--- config.mk ---
export PLATFORM = asap7
export DESIGN_NAME = reaction_timer_core
export DESIGN_NICKNAME = d
export VERILOG_FILES = /design/src/rtl/reaction_timer_core.sv
export SDC_FILE = /design/constraint.sdc
export NUM_CORES = 1
export LEC_CHECK = 0
export CORE_ASPECT_RATIO = 1.25
export CORE_MARGIN = 1
export CORE_UTILIZATION = 50
export CORNER = BC
export DETAILED_ROUTE_END_ITERATION = 7
export DONT_BUFFER_PORTS = 1
export GPL_ROUTABILITY_DRIVEN = 0
export GPL_TIMING_DRIVEN = 0
export PLACE_DENSITY = 0.76
export SLEW_MARGIN = 25
export SYNTH_ARGS = -nofsm -noshare
export SYNTH_HDL_FRONTEND = slang
export SYNTH_SLANG_ARGS = --single-unit
--- constraint.sdc ---
# times in ps, capacitances in fF
create_clock -name CLK -period 260 [get_ports CLK]
set_clock_uncertainty 10 [all_clocks]
set_input_delay 13 -clock CLK [delete_from_list [all_inputs] [get_ports CLK]]
set_output_delay 13 -clock CLK [all_outputs]
set_load 2 [all_outputs]
--- src/rtl/reaction_timer_core.sv ---
`default_nettype none
// +--------------------------------------------------------------------------+
// | reaction_timer_core : randomised-delay reaction timer with false-start   |
// |                       and timeout detection, millisecond resolution.     |
// | Revision: 1.0                                                            |
// +--------------------------------------------------------------------------+
module reaction_timer_core #(
   parameter int TICK_DIV  = 50000,
   parameter int MIN_DELAY = 1000,
   parameter int MAX_MS    = 9999
) (
   input  logic        CLK,
   input  logic        RST,
   input  logic        START,
   input  logic        BTN,
   input  logic [10:0] RAND_Q,
   input  logic [9:0]  RAND_LED,
   output logic [9:0]  LED,
   output logic [13:0] RESULT_MS,
   output logic        VALID,
   output logic        FOUL,
   output logic        TIMEOUT,
   output logic        BUSY
);

   localparam int              c_PW        = $clog2(TICK_DIV);
   localparam logic [c_PW-1:0] c_TICK_LAST = c_PW'(TICK_DIV - 1);
   localparam logic [13:0]     c_MIN_DELAY = 14'(MIN_DELAY);
   localparam logic [13:0]     c_MAX_MS    = 14'(MAX_MS);
   localparam logic [13:0]     c_MAX_M1    = 14'(MAX_MS - 1);

   typedef enum logic [2:0] {
      S_IDLE  = 3'd0,
      S_WAIT  = 3'd1,
      S_REACT = 3'd2,
      S_DONE  = 3'd3,
      S_FOUL  = 3'd4
   } state_t;

   state_t           r_state, w_state_nxt;
   logic [c_PW-1:0]  r_presc;
   logic [13:0]      r_delay_cnt, r_ms_cnt, r_result;
   logic [9:0]       r_pattern;
   logic             r_timeout;
   logic             r_btn_meta, r_btn_sync, r_btn_prev;
   logic             w_press, w_tick;
   logic             w_load, w_dec, w_enter_react, w_inc, w_capture, w_expire;

   assign w_press = r_btn_sync & ~r_btn_prev;
   assign w_tick  = (r_presc == c_TICK_LAST);

   always_ff @(posedge CLK or posedge RST) begin
      if (RST) begin
         r_btn_meta <= 1'b0;
         r_btn_sync <= 1'b0;
         r_btn_prev <= 1'b0;
      end else begin
         r_btn_meta <= BTN;
         r_btn_sync <= r_btn_meta;
         r_btn_prev <= r_btn_sync;
      end
   end

   always_ff @(posedge CLK or posedge RST) begin
      if (RST) r_state <= S_IDLE;
      else     r_state <= w_state_nxt;
   end

   // PRESS is tested before TICK so a press always wins a coincident tick.
   always_comb begin
      w_state_nxt   = r_state;
      w_load        = 1'b0;
      w_dec         = 1'b0;
      w_enter_react = 1'b0;
      w_inc         = 1'b0;
      w_capture     = 1'b0;
      w_expire      = 1'b0;
      case (r_state)
         S_WAIT: begin
            if (w_press) begin
               w_state_nxt = S_FOUL;
            end else if (w_tick) begin
               if (r_delay_cnt == 14'd1) begin
                  w_state_nxt   = S_REACT;
                  w_enter_react = 1'b1;
               end else begin
                  w_dec = 1'b1;
               end
            end
         end
         S_REACT: begin
            if (w_press) begin
               w_state_nxt = S_DONE;
               w_capture   = 1'b1;
            end else if (w_tick) begin
               if (r_ms_cnt == c_MAX_M1) begin
                  w_state_nxt = S_DONE;
                  w_expire    = 1'b1;
               end else begin
                  w_inc = 1'b1;
               end
            end
         end
         default: begin
            if (START) begin
               w_state_nxt = S_WAIT;
               w_load      = 1'b1;
            end
         end
      endcase
   end

   always_ff @(posedge CLK or posedge RST) begin
      if (RST) begin
         r_presc     <= '0;
         r_delay_cnt <= '0;
         r_ms_cnt    <= '0;
         r_result    <= '0;
         r_pattern   <= '0;
         r_timeout   <= 1'b0;
      end else begin
         if (w_state_nxt != r_state || w_tick) r_presc <= '0;
         else                                  r_presc <= r_presc + 1'b1;

         if (w_load) begin
            r_delay_cnt <= c_MIN_DELAY + {3'b000, RAND_Q};
            r_pattern   <= (RAND_LED == 10'd0) ? 10'd1 : RAND_LED;
            r_result    <= '0;
            r_timeout   <= 1'b0;
         end else if (w_dec) begin
            r_delay_cnt <= r_delay_cnt - 14'd1;
         end

         if (w_enter_react)  r_ms_cnt <= '0;
         else if (w_inc)     r_ms_cnt <= r_ms_cnt + 14'd1;

         if (w_capture) begin
            r_result <= r_ms_cnt;
         end else if (w_expire) begin
            r_result  <= c_MAX_MS;
            r_timeout <= 1'b1;
         end
      end
   end

   // Outputs decode from state so an async reset clears them immediately.
   always_comb begin
      LED = 10'd0;
      if (r_state == S_REACT)     LED = r_pattern;
      else if (r_state == S_FOUL) LED = 10'h3FF;
   end

   assign RESULT_MS = r_result;
   assign VALID     = (r_state == S_DONE);
   assign FOUL      = (r_state == S_FOUL);
   assign TIMEOUT   = (r_state == S_DONE) & r_timeout;
   assign BUSY      = (r_state == S_WAIT) | (r_state == S_REACT);

endmodule
`default_nettype wire

--- asap7_excerpts/config.mk ---
# Excerpt of asap7/config.mk
# The design's config.mk overrides what is set with ?=.
export DONT_USE_CELLS          = *x1p*_ASAP7* *xp*_ASAP7*
export DONT_USE_CELLS          += SDF* ICG*
export IO_PLACER_H             ?= M4
export IO_PLACER_V             ?= M5
export PLACE_DENSITY ?= 0.60
export MIN_ROUTING_LAYER       ?= M2
export MIN_CLK_ROUTING_LAYER   ?= M4
export MAX_ROUTING_LAYER       ?= M7
--- asap7_excerpts/tech.lef ---
# Excerpt of asap7/lef/asap7_tech_1x_201209.lef
LAYER M2
  TYPE ROUTING ;
  DIRECTION HORIZONTAL ;
  WIDTH 0.018 ;
  PITCH 0.045 0.036 ;
END M2
LAYER M3
  TYPE ROUTING ;
  DIRECTION VERTICAL ;
  PITCH 0.036 ;
  WIDTH 0.018 ;
END M3
LAYER M4
  TYPE ROUTING ;
  DIRECTION HORIZONTAL ;
  PITCH 0.048 ;
  WIDTH 0.024 ;
END M4
LAYER M5
  TYPE ROUTING ;
  DIRECTION VERTICAL ;
  PITCH 0.048 ;
  WIDTH 0.024 ;
END M5
LAYER M6
  TYPE ROUTING ;
  DIRECTION HORIZONTAL ;
  PITCH 0.064 ;
  WIDTH 0.032 ;
END M6
LAYER M7
  TYPE ROUTING ;
  DIRECTION VERTICAL ;
  PITCH 0.064 ;
  WIDTH 0.032 ;
  TYPE ROUTING ;
  DIRECTION VERTICAL ;
END M7
# Excerpt of asap7/lef/asap7sc7p5t_28_R_1x_220121a.lef
SITE asap7sc7p5t
  CLASS CORE ;
  SIZE 0.054 BY 0.270 ;
END asap7sc7p5t
--- asap7_excerpts/setRC.tcl ---
# Excerpt of asap7/setRC.tcl
# kohm/um and fF/um, for estimates until the routed wires are extracted.
set_layer_rc -layer M2 -resistance 4.62311E-02 -capacitance 1.84542E-01
set_layer_rc -layer M3 -resistance 3.63251E-02 -capacitance 1.53955E-01
set_layer_rc -layer M4 -resistance 2.03083E-02 -capacitance 1.89434E-01
set_layer_rc -layer M5 -resistance 1.93005E-02 -capacitance 1.71593E-01
set_layer_rc -layer M6 -resistance 1.18619E-02 -capacitance 1.76146E-01
set_layer_rc -layer M7 -resistance 1.25311E-02 -capacitance 1.47030E-01
set_wire_rc -signal -resistance 3.23151E-02 -capacitance 1.73323E-01
set_wire_rc -clock -resistance 5.13971E-02 -capacitance 1.44549E-01
--- asap7_excerpts/cells.lib ---
/* Excerpt of the cell library that the flow read, with its values unchanged. It holds, for a
   selection of cell families, the type with the most instances after synthesis of run 1. Some cells
   of the worst setup path after synthesis of run 1 are included. Some of that path's arcs have
   their delay table, in full. The other tables are samples, cut to their first index points. All
   files have the units and conditions of the first. Everything else is left out. */
/* asap7/lib/NLDM/asap7sc7p5t_INVBUF_RVT_FF_nldm_220122.lib.gz */
library (asap7sc7p5t_INVBUF_RVT_FF_nldm_211120) {
  delay_model : table_lookup;
  capacitive_load_unit (1,ff);
  leakage_power_unit : "1pW";
  time_unit : "1ps";
  voltage_unit : "1V";
  nom_temperature : 0;
  nom_voltage : 0.77;
  operating_conditions (PVT_0P77V_0C) {
    process : 1;
    temperature : 0;
    voltage : 0.77;
  }
  cell (INVx1_ASAP7_75t_R) {
    area : 0.04374;
    leakage_power () {
      value : 32.6162;
    }
    pin (Y) {
      direction : output;
      function : "!A";
      max_capacitance : 46.08;
    }
    pin (A) {
      direction : input;
      capacitance : 0.683716;
      rise_capacitance : 0.683678;
      fall_capacitance : 0.683716;
    }
  }
}
/* asap7/lib/NLDM/asap7sc7p5t_SIMPLE_RVT_FF_nldm_211120.lib.gz */
library (asap7sc7p5t_SIMPLE_RVT_FF_nldm_250407) {
  lu_table_template (delay_template_7x7) {
    variable_1 : input_net_transition;
    variable_2 : total_output_net_capacitance;
  }
  cell (NAND2x1_ASAP7_75t_R) {
    area : 0.08748;
    cell_leakage_power : 73.0228;
    leakage_power () {
      value : 73.0228;
    }
    pin (Y) {
      direction : output;
      function : "(!A) + (!B)";
      max_capacitance : 46.08;
    }
    pin (A) {
      direction : input;
      capacitance : 1.07898;
      rise_capacitance : 1.07898;
      fall_capacitance : 1.04531;
    }
    pin (B) {
      direction : input;
      capacitance : 1.08055;
      rise_capacitance : 1.07894;
      fall_capacitance : 1.08055;
    }
  }
  cell (OR5x1_ASAP7_75t_R) {
    area : 0.11664;
    pin (Y) {
      direction : output;
      function : "(A) + (B) + (C) + (D) + (E)";
      max_capacitance : 46.08;
      timing () {
        related_pin : "D";
        timing_sense : positive_unate;
        timing_type : combinational;
        cell_fall (delay_template_7x7) {
          index_1 ("5, 10, 20, 40, 80, 160, 320");
          index_2 ("0.72, 1.44, 2.88, 5.76, 11.52, 23.04, 46.08");
          values ( \
            "31.0154, 34.1902, 39.3472, 47.8413, 62.5728, 89.858, 143.277", \
            "31.9488, 35.1254, 40.2692, 48.7728, 63.4906, 90.7866, 144.206", \
            "33.6021, 36.7786, 41.9195, 50.4247, 65.15, 92.4509, 145.871", \
            "36.3921, 39.5975, 44.7668, 53.2798, 68.0244, 95.3381, 148.739", \
            "40.2084, 43.5131, 48.8743, 57.6098, 72.5667, 99.9795, 153.383", \
            "46.3699, 49.8347, 55.3851, 64.3203, 79.5006, 107.21, 160.851", \
            "57.3596, 61.1592, 67.1435, 76.5934, 92.1576, 120.086, 173.673" \
          );
        }
      }
    }
    pin (A) {
      direction : input;
      capacitance : 0.56734;
      rise_capacitance : 0.56734;
      fall_capacitance : 0.565436;
    }
    pin (B) {
      direction : input;
      capacitance : 0.522478;
      rise_capacitance : 0.511084;
      fall_capacitance : 0.522478;
    }
    pin (C) {
      direction : input;
      capacitance : 0.520474;
      rise_capacitance : 0.508527;
      fall_capacitance : 0.520474;
    }
    pin (D) {
      direction : input;
      capacitance : 0.52088;
      rise_capacitance : 0.508005;
      fall_capacitance : 0.52088;
    }
    pin (E) {
      direction : input;
      capacitance : 0.561649;
      rise_capacitance : 0.547954;
      fall_capacitance : 0.561649;
    }
  }
  cell (XOR2x2_ASAP7_75t_R) {
    area : 0.16038;
    pin (Y) {
      direction : output;
      function : "(A * !B) + (!A * B)";
      max_capacitance : 92.16;
      timing () {
        related_pin : "B";
        timing_sense : non_unate;
        timing_type : combinational;
        cell_rise (delay_template_7x7) {
          index_1 ("5, 10, 20, 40, 80, 160, 320");
          index_2 ("1.44, 2.88, 5.76, 11.52, 23.04, 46.08, 92.16");
          values ( \
            "23.7563, 26.3745, 30.8549, 38.8895, 54.2573, 84.6917, 145.422", \
            "25.3921, 28.0178, 32.4869, 40.5247, 55.8974, 86.3347, 147.082", \
            "28.3523, 30.9757, 35.4471, 43.4804, 58.8523, 89.293, 150.045", \
            "32.7811, 35.3928, 39.8584, 47.8967, 63.2699, 93.7107, 154.458", \
            "39.2371, 41.8523, 46.3264, 54.3679, 69.7531, 100.177, 160.907", \
            "48.7828, 51.403, 55.8866, 63.9474, 79.327, 109.777, 170.522", \
            "63.5591, 66.2051, 70.6985, 78.7952, 94.2042, 124.651, 185.44" \
          );
        }
      }
    }
    pin (A) {
      direction : input;
      capacitance : 0.995826;
      rise_capacitance : 0.918719;
      fall_capacitance : 0.995826;
    }
    pin (B) {
      direction : input;
      capacitance : 1.08174;
      rise_capacitance : 1.08174;
      fall_capacitance : 1.0752;
    }
  }
}
/* asap7/lib/NLDM/asap7sc7p5t_SEQ_RVT_FF_nldm_220123.lib */
library (asap7sc7p5t_SEQ_RVT_FF_nldm_220123) {
  power_lut_template (passive_power_template_7x1) {
    variable_1 : input_transition_time;
  }
  cell (DFFASRHQNx1_ASAP7_75t_R) {
    area : 0.37908;
    leakage_power () {
      value : 190.671;
    }
    pin (QN) {
      direction : output;
      function : "IQN";
      max_capacitance : 46.08;
    }
    pin (CLK) {
      direction : input;
      capacitance : 0.503152;
      rise_capacitance : 0.503152;
      fall_capacitance : 0.502958;
      internal_power () {
        when : "(!D * !RESETN * !SETN * !QN)";
        rise_power (passive_power_template_7x1) {
          index_1 ("5, 10");
          values ( \
            "0.3345, 0.32966" \
          );
        }
      }
    }
    pin (D) {
      direction : input;
      capacitance : 0.623429;
      rise_capacitance : 0.623429;
      fall_capacitance : 0.620511;
    }
    pin (RESETN) {
      direction : input;
      capacitance : 0.802909;
      rise_capacitance : 0.802909;
      fall_capacitance : 0.800303;
    }
    pin (SETN) {
      direction : input;
      capacitance : 1.16446;
      rise_capacitance : 1.16211;
      fall_capacitance : 1.16446;
    }
    ff (IQN,IQNN) {
      clear : "!SETN";
      clocked_on : "CLK";
      next_state : "!D";
      preset : "!RESETN";
    }
  }
}
# Yosys cells after proc, flatten, opt, wreduce, memory -nomap -nowiden

Index checks and enable logic that the tools add are counted.

Equal/unequal tests: 8
Reductions and logical operators: 6
Add/sub/neg operators: 4
Bitwise logic cells: 4
Muxes and demuxes: 42

Operators with widths:

| operator                                             | count |
|---|---|
| 2-to-1 mux 14 bit                                    | 7 |
| 2-to-1 mux 10 bit                                    | 3 |
| 2-to-1 mux 1 bit                                     | 23 |
| 2-to-1 mux 3 bit                                     | 7 |
| adder 16 x 1 -> 16 bit, second input constant        | 1 |
| equality test 16 bit, second input constant          | 1 |
| 2-to-1 mux 16 bit                                    | 1 |
| adder 14 x 1 -> 14 bit, second input constant        | 1 |
| equality test 14 x 1 -> 1 bit, second input constant | 1 |
| equality test 14 bit, second input constant          | 1 |
| subtractor 14 x 1 -> 14 bit, second input constant   | 1 |
| adder 10 x 11 -> 12 bit, first input constant        | 1 |
| zero test 10 bit                                     | 1 |
| equality test 3 x 2 -> 1 bit, second input constant  | 2 |
| one-hot mux 3 bit (2 select lines)                   | 1 |
| nonzero test 2 bit                                   | 2 |
| equality test 3 x 1 -> 1 bit, second input constant  | 1 |
| equality test 3 bit, second input constant           | 1 |
| != test 3 bit                                        | 1 |
| nonzero test 3 bit                                   | 1 |
| bitwise AND 1 bit                                    | 2 |
| OR reduction 2 bit                                   | 1 |
| logical OR 1 bit                                     | 1 |
| inverter 1 bit                                       | 1 |
| bitwise OR 1 bit                                     | 1 |

Output and inout bits: 28
Register bits after elaboration: 75
Bits of input ports: 25

# Logic depth before layout (Yosys ltp)

Gate-level depths: netlist of run 1.

Word-level depth: 8
Depth in mapped cells: 8

# Worst setup path after synthesis of run 1

No wires, ideal clock.

Kind: flip-flop to flip-flop
Start point: reg r_presc[1]
End point: reg r_presc[15]
Slack: 14.8 ps
Path buffers: 1
Clock period less this slack: 245.2 ps
Stages on the path, launching flop included: 7
Setup time: 14.6 ps
Arrival: 220.6 ps
Data required time: 235.4 ps
Cells stage by stage: DFFASRHQNx1 > BUFx6f > OR5x1 > OR5x1 > OR5x1 > XOR2x2 > AND2x2

Cells in the longest elaborated chain, start to end: 7
Elaborated cells on any way between the ends: 10

RTL lines:

| what                                       | RTL line | source |
|---|---|---|
| from (decl)                                | 41       | `logic [c_PW-1:0] r_presc;` |
| from (signal assigned)                     | 123      | `else r_presc <= r_presc + 1'b1;` |
| equality test 16 bit                       | 50       | `assign w_tick = (r_presc == c_TICK_LAST);` |
| 2-to-1 mux 3 bit, on equally long branches | 95, 82   |  |
| 2-to-1 mux 3 bit, on equally long branches | 92, 80   |  |
| one-hot mux 3 bit (2 select lines)         | 78       | `case (r_state)` |
| != test 3 bit                              | 122      | `if (w_state_nxt != r_state \|\| w_tick) r_presc <= '0;` |
| logical OR 1 bit                           | 122      |  |
| 2-to-1 mux 16 bit *                        | 122      |  |

Mark *: on every way between the ends. The rest lies on a longest branch, timed or not.
A chain may end at the register's enable or synchronous reset.

# Final worst setup path of run 1

Start point: reg r_presc[0]
End point: reg r_ms_cnt[11]

Cells in the longest elaborated chain, start to end: 5
Elaborated cells on any way between the ends: 9

RTL lines:

| what                                                           | RTL line | source |
|---|---|---|
| equality test 16 bit *                                         | 50       |  |
| 2-to-1 mux 1 bit, on equally long branches                     | 82, 95   |  |
| 2-to-1 mux 1 bit, on equally long branches                     | 80, 92   |  |
| 2-to-1 mux 1 bit                                               | 78       |  |
| 2-to-1 mux 14 bit / nonzero test 2 bit (equally long branches) | n/a      |  |
| to (signal assigned)                                           | 135      | `else if (w_inc) r_ms_cnt <= r_ms_cnt + 14'd1;` |
| to (decl)                                                      | 42       | `logic [13:0] r_delay_cnt, r_ms_cnt, r_result;` |

Marks and branches as above.

# Use of the excerpt's cells after synthesis of run 1

Cells by type:

| cell                          | count | total area (um^2) |
|---|---|---|
| DFFASRHQNx1                   | 75    | 28.431 |
| INVx1                         | 54    | 2.362 |
| NAND2x1                       | 38    | 3.324 |
| OR5x1                         | 11    | 1.283 |
| XOR2x2                        | 5     | 0.802 |
| types not in the excerpt (27) | 269   | 27.323 |
| total                         | 452   | 63.525 |

# Cell delays on the worst setup path before layout of run 1

No wires, ideal clock.

Kind: flip-flop to flip-flop
Clock arrival at the launching flip-flop: 0.0 ps

Arcs:

| cell        | pins    | edges      | slew at the input (ps) | load (fF) | cell delay (ps) | arrival at the output (ps) |
|---|---|---|---|---|---|---|
| DFFASRHQNx1 | CLK->QN | rise->fall | 0.0                    | 1.33      | 38.3            | 38.3 |
| BUFx6f      | A->Y    | fall->fall | 18.3                   | 5.30      | 17.3            | 55.6 |
| OR5x1       | D->Y    | fall->fall | 8.2                    | 4.05      | 43.4            | 99.0 |
| OR5x1       | D->Y    | fall->fall | 28.3                   | 4.09      | 46.7            | 145.7 |
| OR5x1       | E->Y    | fall->fall | 28.6                   | 1.08      | 36.4            | 182.1 |
| XOR2x2      | B->Y    | fall->rise | 13.6                   | 0.58      | 24.9            | 207.0 |
| AND2x2      | B->Y    | rise->rise | 6.6                    | 0.62      | 13.6            | 220.6 |

Arrival: 220.6 ps
Data required time: 235.4 ps
Slack: 14.8 ps

==> results of run 1 <==
-- worst register-to-register path, stage by stage, from the launching register on --
cell	delay (ps)
DFFASRHQNx1	44
BUFx6f	18
OR4x1	35
OR5x1	38
OR4x1	40
BUFx6f	22
OR4x1	29
AOI21x1	10
-- final cells by class --
type,count,area [sq um]
Clock buffer,11,1.27
Timing Repair Buffer,98,7.80
Fill cell,626,45.6
Tap cell,92,2.68
Multi-Input combinational cell,300,31.0
Buffer,22,1.95
Inverter,54,2.38
Tie cell,75,3.28
Clock inverter,5,0.437
Sequential cell,75,28.4
-- placed cells by master, fill, tap and decap left out, types with 9 or more instances in the layout --
cell         synthesis  routed
AND3x1              29      29
OR5x1               11      11
AOI21x1             12      12
DFFASRHQNx1         75      75
NOR2x1              13      13
OR3x1               24      24
AO21x1              18      17
OAI21x1             26      26
AND4x1              11      11
INVx1               54      53
BUFx4                0       9
BUFx3                4      15
OR2x2               12      12
BUFx2               16      99
AND2x2              22      22
OA21x2              24      24
NAND2x1             38      37
TIEHIx1              1      75
OR4x1               19      19
AO32x1              12      12
-- final timing paths --
path                       startpoint              to  slack, ps  cells past startpoint
min in group asynchronous         RST    r_pattern[2]         10                      6
max in group asynchronous         RST      r_presc[1]        146                      8
min reg2reg                r_btn_meta      r_btn_sync         21                      1
max reg2reg                r_presc[0]    r_ms_cnt[11]        0.6                      7
min                         RAND_Q[7]  r_delay_cnt[7]          3                      4
max                        r_presc[0]    r_ms_cnt[11]        0.6                      7
-- power by group through the flow --
stage	Clock [mW]	Combinational (mW)	Sequential, mW
after CTS	0.297	0.615	0.565
final	0.296	0.633	0.567
after detailed placement	0	0.528	0.576
after global routing	0.310	0.658	0.572
after global placement	0	0.517	0.576
after floorplan	0	0.478	0.567
-- kinds of logic after synthesis --
family,after synthesis,share of synthesized area
buf+inv,76,0.0656
flops,75,0.448
compound gates,105,0.191
xor+xnor,8,0.0202
simple gates,187,0.275
other cells,1,0.000689
-- metrics by stage --
stage / setup WS, ps / instance area (sq um) / utilization / std cells / hold WS, ps
finish: 0.591 / 79.2 / 0.635 / 732 / 2.76
CTS: 0.652 / 78.2 / 0.627 / 723 / 2.03
global route: -2.47 / 79.2 / 0.635 / 732 / 1.67
global placement: 5.23 / 69.4 / 0.557 / 618 / -6.92
detailed placement: 1.71 / 70.1 / 0.562 / 620 / -6.92
floorplan: 14.8 / 66.8 / - / 526 / -6.97
-- state kept, by name (all words and copies together), names as in the netlist --
name,count
r_presc,16
RESULT_MS,14
r_delay_cnt,14
r_ms_cnt,14
r_pattern,10
r_state,3
r_btn_meta,1
r_btn_prev,1
r_btn_sync,1
r_timeout,1
-- what timing repair did --
action | 4_1_cts | 5_1_grt
gates resized for setup | 0 | 7
endpoints found under the setup margin | 3 | 36
hold buffers | 85 | 0
setup buffers | 2 | 9
pin swaps | 1 | 10
endpoints found under the hold margin | 73 | 0
-- metal layers --
| metal | GRT usage | routed length, microns | up-vias |
|---|---|---|---|
| M1 | - | - | 1881 |
| M2 | 0.195 | 436 | 2680 |
| M3 | 0.213 | 736 | 327 |
| M4 | 0.0222 | 130 | 64 |
| M5 | 0.0383 | 63 | 0 |
| M6 | 0 | 0 | 0 |
| M7 | 0 | 0 | - |
==> out/qor.yml, run 1 <==
cts:
  cts_max_path_buffers: 2
  insertion_delay_ps: 49
  cts_root_buf: "BUFx4"
  clk_pin_slew_ps: 18
  cts_tree: "done"
  htreeDepth: 3
  cts_buffers: 9
  clock-sinks: 75
synth:
  synthTopCellsByArea: "DFFASRHQNx1 45%, NAND2x1 5.2%, OAI21x1 4.8%, AND3x1 4.0%, OA21x2 3.9%"
  yosysSeqAreaShare: 0.448
  syn_inst: 452
  synth_warnings: 1
  synth_common_cells: "75 x DFFASRHQNx1, 54 x INVx1, 38 x NAND2x1, 29 x AND3x1, 26 x OAI21x1"
  ys_types: 32
  synth_top_area_frac: 0.448
  ys_seq_elements: 75
  async_flop_share: 1.00
  syn_area_sq_um: 63.5
  synth_ff_type: "DFFASRHQNx1"
  yosysTopAreaCell: "DFFASRHQNx1"
  yosysMostFrequentCell: "DFFASRHQNx1"
  postSynthAreaPerCell_sq_um: 0.141
floorplan:
  start_util: 0.509
  num_rows: 46
  die_area_sq_um: 176
  core_region_area_sq_um: 125
  fp.dieW_microns: 12.1
  dieHeight_microns: 14.6
  io_pins: 53
final_layout:
  diodes: 0
  fin_nets: 660
  area_delta_synth_final_pct: 24.7
  drive_above_1_share: 0.338
timing:
  max_freq_ghz: 3.85
  fin_crit_sh: 0.998
  post-route-min-period_ps: 259
  max-slew-margin-rel: 0.822
  slew_violations: 0
  setup_viol: 0
  worstMarginPinSlew_ps: 57.1
  rsz0062_at_grt: "yes"
  setup-tns-final_ps: 0
  hold_viol_final: 0
global_route:
  grt.total_usage: 0.0967
  grt_pass1_vias: 4724
  grt_overflow_total: 0
  grt_max_degree: 34
  grt_pass1_wl_microns: 2220
drt:
  wire_per_inst_microns: 1.87
  dr_total_vias: 4952
  postRouteAntennaNets: 0
  via_per_inst: 6.77
  dr.pass1.iters: 4
  wl_microns: 1370
  drt_iter0_markers: 130
  drcViolationCount: 0
power:
  total_power_mw: 1.50
  combPwrFrac: 0.423
  switchingPower_mw: 0.569
  powerDensity_nw_per_um2: 18900
  power_leakage_nw: 39.4
  swShare: 0.380
  peakVddDrop_uv: 6710
  pwr-share-seq: 0.379
  internal_power_mw: 0.927
  power_frac_clock: 0.198
critical_path:
  crit_family: "simple AND/OR/NAND/NOR gates"
  path_class: "reg2reg"
  crit_path_start_kind: "register"
  critical_path.max_stage_delay_ps: 44
  path_cells: "BUFx6f -> OR4x1 -> OR5x1 -> OR4x1 -> BUFx6f -> OR4x1 -> AOI21x1"
  crit_top_cell: "OR4x1"
  crit_buf_inv: 2
  crit_required_ps: 284
  end_kind: "register"
  worstPathMaxFanout: 10
  critical-path-slowest-cell: "DFFASRHQNx1"
  worst-endpoint-arrival_ps: 284
placement:
  portBuffers: 0
  dp_hpwl_microns: 942
hold_path:
  min_path_type: "in2reg"
run:
  cap_violations: 0
outcome:
  outcome: "finished, final reports clean"
No activity file was read; power rests on OpenSTA's default activity.
==> run 2, diff against run 1 <==
Settings changed: RECOVER_POWER set to 50.
==> out/qor.yml, run 2 (synthesis gave the netlist of run 1 again) <==
outcome:
  outcome: "finished, final reports clean"
cts:
  clock-sinks: 75
  cts_tree: "done"
  cts_root_buf: "BUFx4"
  htreeDepth: 3
  cts_buffers: 9
  insertion_delay_ps: 49
  cts_max_path_buffers: 2
  clk_pin_slew_ps: 18
floorplan:
  dieHeight_microns: 14.6
  num_rows: 46
  fp.dieW_microns: 12.1
  core_region_area_sq_um: 125
  die_area_sq_um: 176
  start_util: 0.509
  io_pins: 53
critical_path:
  end_kind: "register"
  ff2ff_path_depth: 7
  regToRegStartpoint: "r_presc[0]"
  path_cells: "BUFx6f -> OR4x1 -> OR5x1 -> OR4x1 -> BUFx6f -> OR4x1 -> AOI21x1"
  regToRegEndpoint: "r_ms_cnt[11]"
  crit_path_start_kind: "register"
  crit_required_ps: 284
  r2r_slack_ps: 0.6
  critical-path-slowest-cell: "DFFASRHQNx1"
  path_class: "reg2reg"
  crit_top_cell: "OR4x1"
  worstPathMaxFanout: 10
  critical_path.max_stage_delay_ps: 44
  worst-endpoint-arrival_ps: 284
final_layout:
  fin_nets: 660
  multi_input_area_sq_um: 31.0
  area_delta_synth_final_pct: 23.9
  diodes: 0
  top_register: "r_presc"
  fin_util: 0.631
  n_fill_cell: 632
  final_common_cell: "BUFx2"
  drive_above_1_share: 0.338
  final_cells: 732
  layout_common_cells: "101 x BUFx2, 75 x DFFASRHQNx1, 75 x TIEHIx1"
  largest_reg_flops: 16
  seq_area_sq_um: 28.4
placement:
  dp_slack_ps: 1.71
  portBuffers: 0
  dp_hpwl_microns: 942
  dp_cells: 620
drt:
  drt_iter0_markers: 130
  dr_total_vias: 4951
  drcViolationCount: 0
  wl_microns: 1370
  via_per_inst: 6.76
  wire_per_inst_microns: 1.87
  postRouteAntennaNets: 0
  dr.pass1.iters: 4
power:
  powerDensity_nw_per_um2: 19000
  power_leakage_nw: 38.9
  peakVddDrop_uv: 6690
hold_path:
  min_to: "r_delay_cnt[7]"
  min_path_type: "in2reg"
  hold_start: "RAND_Q[7]"
  hold_path_depth: 4
timing:
  worstMarginPinSlew_ps: 120
  setup_viol: 0
  slew_violations: 0
  post-route-min-period_ps: 259
  fin_ws_ps: 0.592
  max-slew-margin-rel: 0.626
  max_freq_ghz: 3.85
  fin_crit_sh: 0.998
  hold_viol_final: 0
  rsz0062_at_grt: "yes"
global_route:
  grt.total_usage: 0.0967
  grt_overflow_total: 0
  grt_pass1_vias: 4724
  grt_pass1_wl_microns: 2220
  grt_max_degree: 34
run:
  cap_violations: 0
==> run 2: how the worst max path moves through the flow <==
stage,startpoint,to,depth (start not counted)
after floorplan,r_presc[1],r_presc[15],6
after global routing,r_presc[0],r_ms_cnt[11],7
after CTS,r_presc[1],r_presc[15],6
after global placement,r_presc[1],r_ms_cnt[2],7
final,r_presc[0],r_ms_cnt[11],7
after detailed placement,r_presc[2],r_ms_cnt[2],6
==> run 2: metal layers <==
layer  vias to the layer above  wire length, microns  track usage
M4                          64                   129       0.0222
M7                           -                     0            0
M3                         326                   735        0.213
M1                        1881                     -            -
M2                        2680                   438        0.195
M5                           0                    62       0.0383
M6                           0                     0            0
==> run 2: what timing repair did <==
item	4_1_cts	5_1_grt
endpoints found under the setup margin	3	36
endpoints found under the hold margin	73	0
setup buffers	2	9
hold buffers	85	0
gates resized for setup	0	7
pin swaps	1	10
==> run 2: critical path: cells and delay by family (launching register included) <==
family	cells	cell delay (ps)
AO/OA/AOI/OAI	1	9
buffers and inverters	2	39
flip-flops	1	44
AND/OR/NAND/NOR	4	140
==> run 2: stage by stage <==
step           area, sq um  hold WS (ps)  power, mW  TNS (ps)
2_1_floorplan         66.8         -6.97       1.04         0
3_3_place_gp          69.4         -6.92       1.09         0
3_5_place_dp          70.1         -6.92       1.10         0
4_1_cts               78.2          2.03       1.48         0
5_1_grt               78.7          1.67       1.54     -6.76
6_report              78.7          2.76       1.49         0
==> run 2: power by group <==
part | total, mW | switching (mW) | leakage [nW] | internal (mW)
clock network | 0.296 | 0.167 | 1.32 | 0.129
registers | 0.567 | 0.0870 | 8.17 | 0.480
logic | 0.629 | 0.313 | 29.4 | 0.316
total | 1.49 | 0.568 | 38.9 | 0.924
==> run 2: area by class of cell <==
| class | count | area share |
|---|---|---|
| Sequential cell | 75 | 0.361 |
| Timing Repair Buffer | 98 | 0.0928 |
| Buffer | 22 | 0.0248 |
| Tap cell | 92 | 0.0341 |
| Multi-Input combinational cell | 300 | 0.393 |
| Clock inverter | 5 | 0.00556 |
| Clock buffer | 11 | 0.0161 |
| Tie cell | 75 | 0.0417 |
| Inverter | 54 | 0.0302 |
==> run 3, diff against run 2 <==
Settings changed: ABC_AREA set to 1.
==> out/qor.yml, run 3 <==
placement:
  placed_area_sq_um: 78.1
  portBuffers: 0
  dp_slack_ps: -2.85
  dp_hpwl_microns: 966
global_route:
  grt_overflow_total: 0
  use_m3: 0.204
  grt_pass1_wl_microns: 2330
  grt_pass1_vias: 4968
  use_m4: 0.0166
  grt.total_usage: 0.0916
  grtUsagem2: 0.190
  grt_max_degree: 33
  busiest_layer: "M3"
synth:
  syn_inst: 535
  synth_common_cells: "84 x INVx1, 78 x NAND2x1, 75 x DFFASRHQNx1, 46 x NOR2x1, 39 x AO21x1"
  syn_area_sq_um: 71.4
  async_flop_share: 1.00
  synth_comb_area_leader: "simple AND/OR/NAND/NOR gates"
  synth_warnings: 1
  synth-simple-area-share: 0.315
  synth_top_area_frac: 0.398
  yosysMostFrequentCell: "INVx1"
  postSynthAreaPerCell_sq_um: 0.133
  synth_ff_type: "DFFASRHQNx1"
  ys_types: 34
  synthAdderAreaFrac: 0
  yosysSeqAreaShare: 0.398
  yosysTopAreaCell: "DFFASRHQNx1"
  synthTopCellsByArea: "DFFASRHQNx1 40%, NAND2x1 9.6%, NOR2x1 5.6%, OAI21x1 5.2%, INVx1 5.1%"
  ys_seq_elements: 75
  synth-xor-area-share: 0.0517
  synth_compound_area_frac: 0.160
final_layout:
  drive_above_1_share: 0.301
  top_register: "r_presc"
  n_fill_cell: 708
  seq_area_sq_um: 28.4
  diodes: 0
  layout_common_cells: "98 x BUFx2, 83 x INVx1, 78 x NAND2x1"
  final_area_sq_um: 86.9
  fin_nets: 744
  area_delta_synth_final_pct: 21.8
  multi_input_area_sq_um: 37.7
  final_common_cell: "BUFx2"
  largest_reg_flops: 16
drt:
  postRouteAntennaNets: 0
  wire_per_inst_microns: 1.68
  drt_iter0_markers: 55
  dr.pass1.iters: 3
  via_per_inst: 6.20
  drcViolationCount: 0
  wl_microns: 1380
  dr_total_vias: 5095
cts:
  clk_pin_slew_ps: 18
  cts_root_buf: "BUFx4"
  htreeDepth: 3
  cts_buffers: 9
  insertion_delay_ps: 47
  cts_tree: "done"
  cts_max_path_buffers: 2
  clock-sinks: 75
critical_path:
  crit_family: "buffers and inverters"
  crit_buf_inv: 5
  setup.worst_path.start: "r_state[1]"
  path_depth: 11
  critical-path-slowest-cell: "DFFASRHQNx1"
  crit_required_ps: 285
  path_class: "reg2reg"
  worstPathMaxFanout: 10
  path_cells: "INVx2 -> AND3x4 -> NOR2x2 -> NAND2x2 -> BUFx3 -> INVx1 -> BUFx3 -> AO21x1 -> OAI21x1 -> BUFx2 -> AO21x1"
  crit_path_start_kind: "register"
  worst-endpoint-arrival_ps: 274
  regToRegStartpoint: "r_state[1]"
  end_kind: "register"
  critical_path.max_stage_delay_ps: 50
  ff2ff_path_depth: 11
floorplan:
  core_region_area_sq_um: 141
  io_pins: 53
  fp.dieW_microns: 12.7
  num_rows: 49
  dieHeight_microns: 15.4
  die_area_sq_um: 195
  start_util: 0.507
timing:
  fin_ws_ps: 10.4
  hold_viol_final: 0
  post-route-min-period_ps: 250
  max_freq_ghz: 4.01
  max-slew-margin-rel: 0.662
  worstMarginPinSlew_ps: 108
  setup_viol: 0
  slew_violations: 0
  rsz0062_at_grt: "no"
  fin_crit_sh: 0.960
power:
  peakVddDrop_uv: 7400
  power_leakage_nw: 45.4
  powerDensity_nw_per_um2: 16500
hold_path:
  min_path_type: "in2reg"
  hold_path_depth: 5
  hold_start: "RAND_Q[2]"
run:
  cap_violations: 0
outcome:
  outcome: "finished, final reports clean"
-- run 3: cell types whose count changed after synthesis, moves of 14 or more --
cell / previous run / this run
NOR2x1: 13 / 46
XOR2x2: 5 / 19
NAND2x1: 38 / 78
INVx1: 54 / 84
OR3x1: 24 / 0
AO21x1: 18 / 39
-- run 3: timing repair --
item	CTS	global route
resized for setup	1	3
pin swaps	1	3
endpoints found under the hold margin	111	1
hold buffers	85	1
endpoints found under the setup margin	24	30
setup buffers	6	5
-- run 3: report_power, final --
| group | switching, mW | leakage (nW) | total (mW) | internal [mW] |
|---|---|---|---|---|
| Clock | 0.155 | 1.52 | 0.320 | 0.166 |
| Combinational | 0.341 | 36.0 | 0.636 | 0.295 |
| Sequential | 0.0667 | 7.95 | 0.478 | 0.411 |
| Total | 0.562 | 45.4 | 1.43 | 0.872 |
-- run 3: cell type report --
type                    count  share of cell area
flip-flops and latches     75               0.327
well taps                  98              0.0329
tie cells                  75              0.0377
plain buffers              15              0.0158
clock buffers              13              0.0193
inverters                  89              0.0461
multi-input cells         355               0.434
repair buffers             99              0.0849
clock inverters             3             0.00252
-- run 3: kinds of logic after synthesis --
logic type,count (synthesis)
buffers and inverters,104
other,1
and+or+nand+nor,225
xor gates and xnor gates,23
AOI/OAI and AO/OA,107
DFF,75
-- run 3: per-stage QoR --
step                      hold WS (ps)  power [mW]  utilization  TNS (ps)  cells
after global placement           -6.93        1.00        0.551     -1.17    707
after CTS                       0.0119        1.43        0.617         0    816
after global routing           0.00688        1.48        0.618         0    822
after detailed placement         -6.92        1.01        0.555     -11.3    709
final                             2.43        1.43        0.618         0    822
after floorplan                  -6.97       0.959            -         0    609
-- run 3: worst reg2reg max path, stage delays in order (launching register included) --
cell         delay (ps)
DFFASRHQNx1          50
INVx2                15
AND3x4               28
NOR2x2               17
NAND2x2              14
BUFx3                17
INVx1                 9
BUFx3                22
AO21x1               22
OAI21x1               6
BUFx2                14
AO21x1               13
-- run 3: metal layers --
| metal | wire (microns) | vias up |
|---|---|---|
| M7 | 0 | - |
| M6 | 0 | 0 |
| M5 | 54 | 0 |
| M4 | 99 | 49 |
| M3 | 757 | 260 |
| M2 | 473 | 2790 |
| M1 | - | 1996 |
-- run 3: final timing paths --
path                             endpoint  slack (ps)
max in group asynchronous     r_presc[12]         154
hold / removal             r_delay_cnt[2]           2
setup / recovery           r_delay_cnt[3]          10
hold reg to reg                r_btn_sync          22
min in group asynchronous    r_pattern[3]           9
setup reg to reg           r_delay_cnt[3]          10
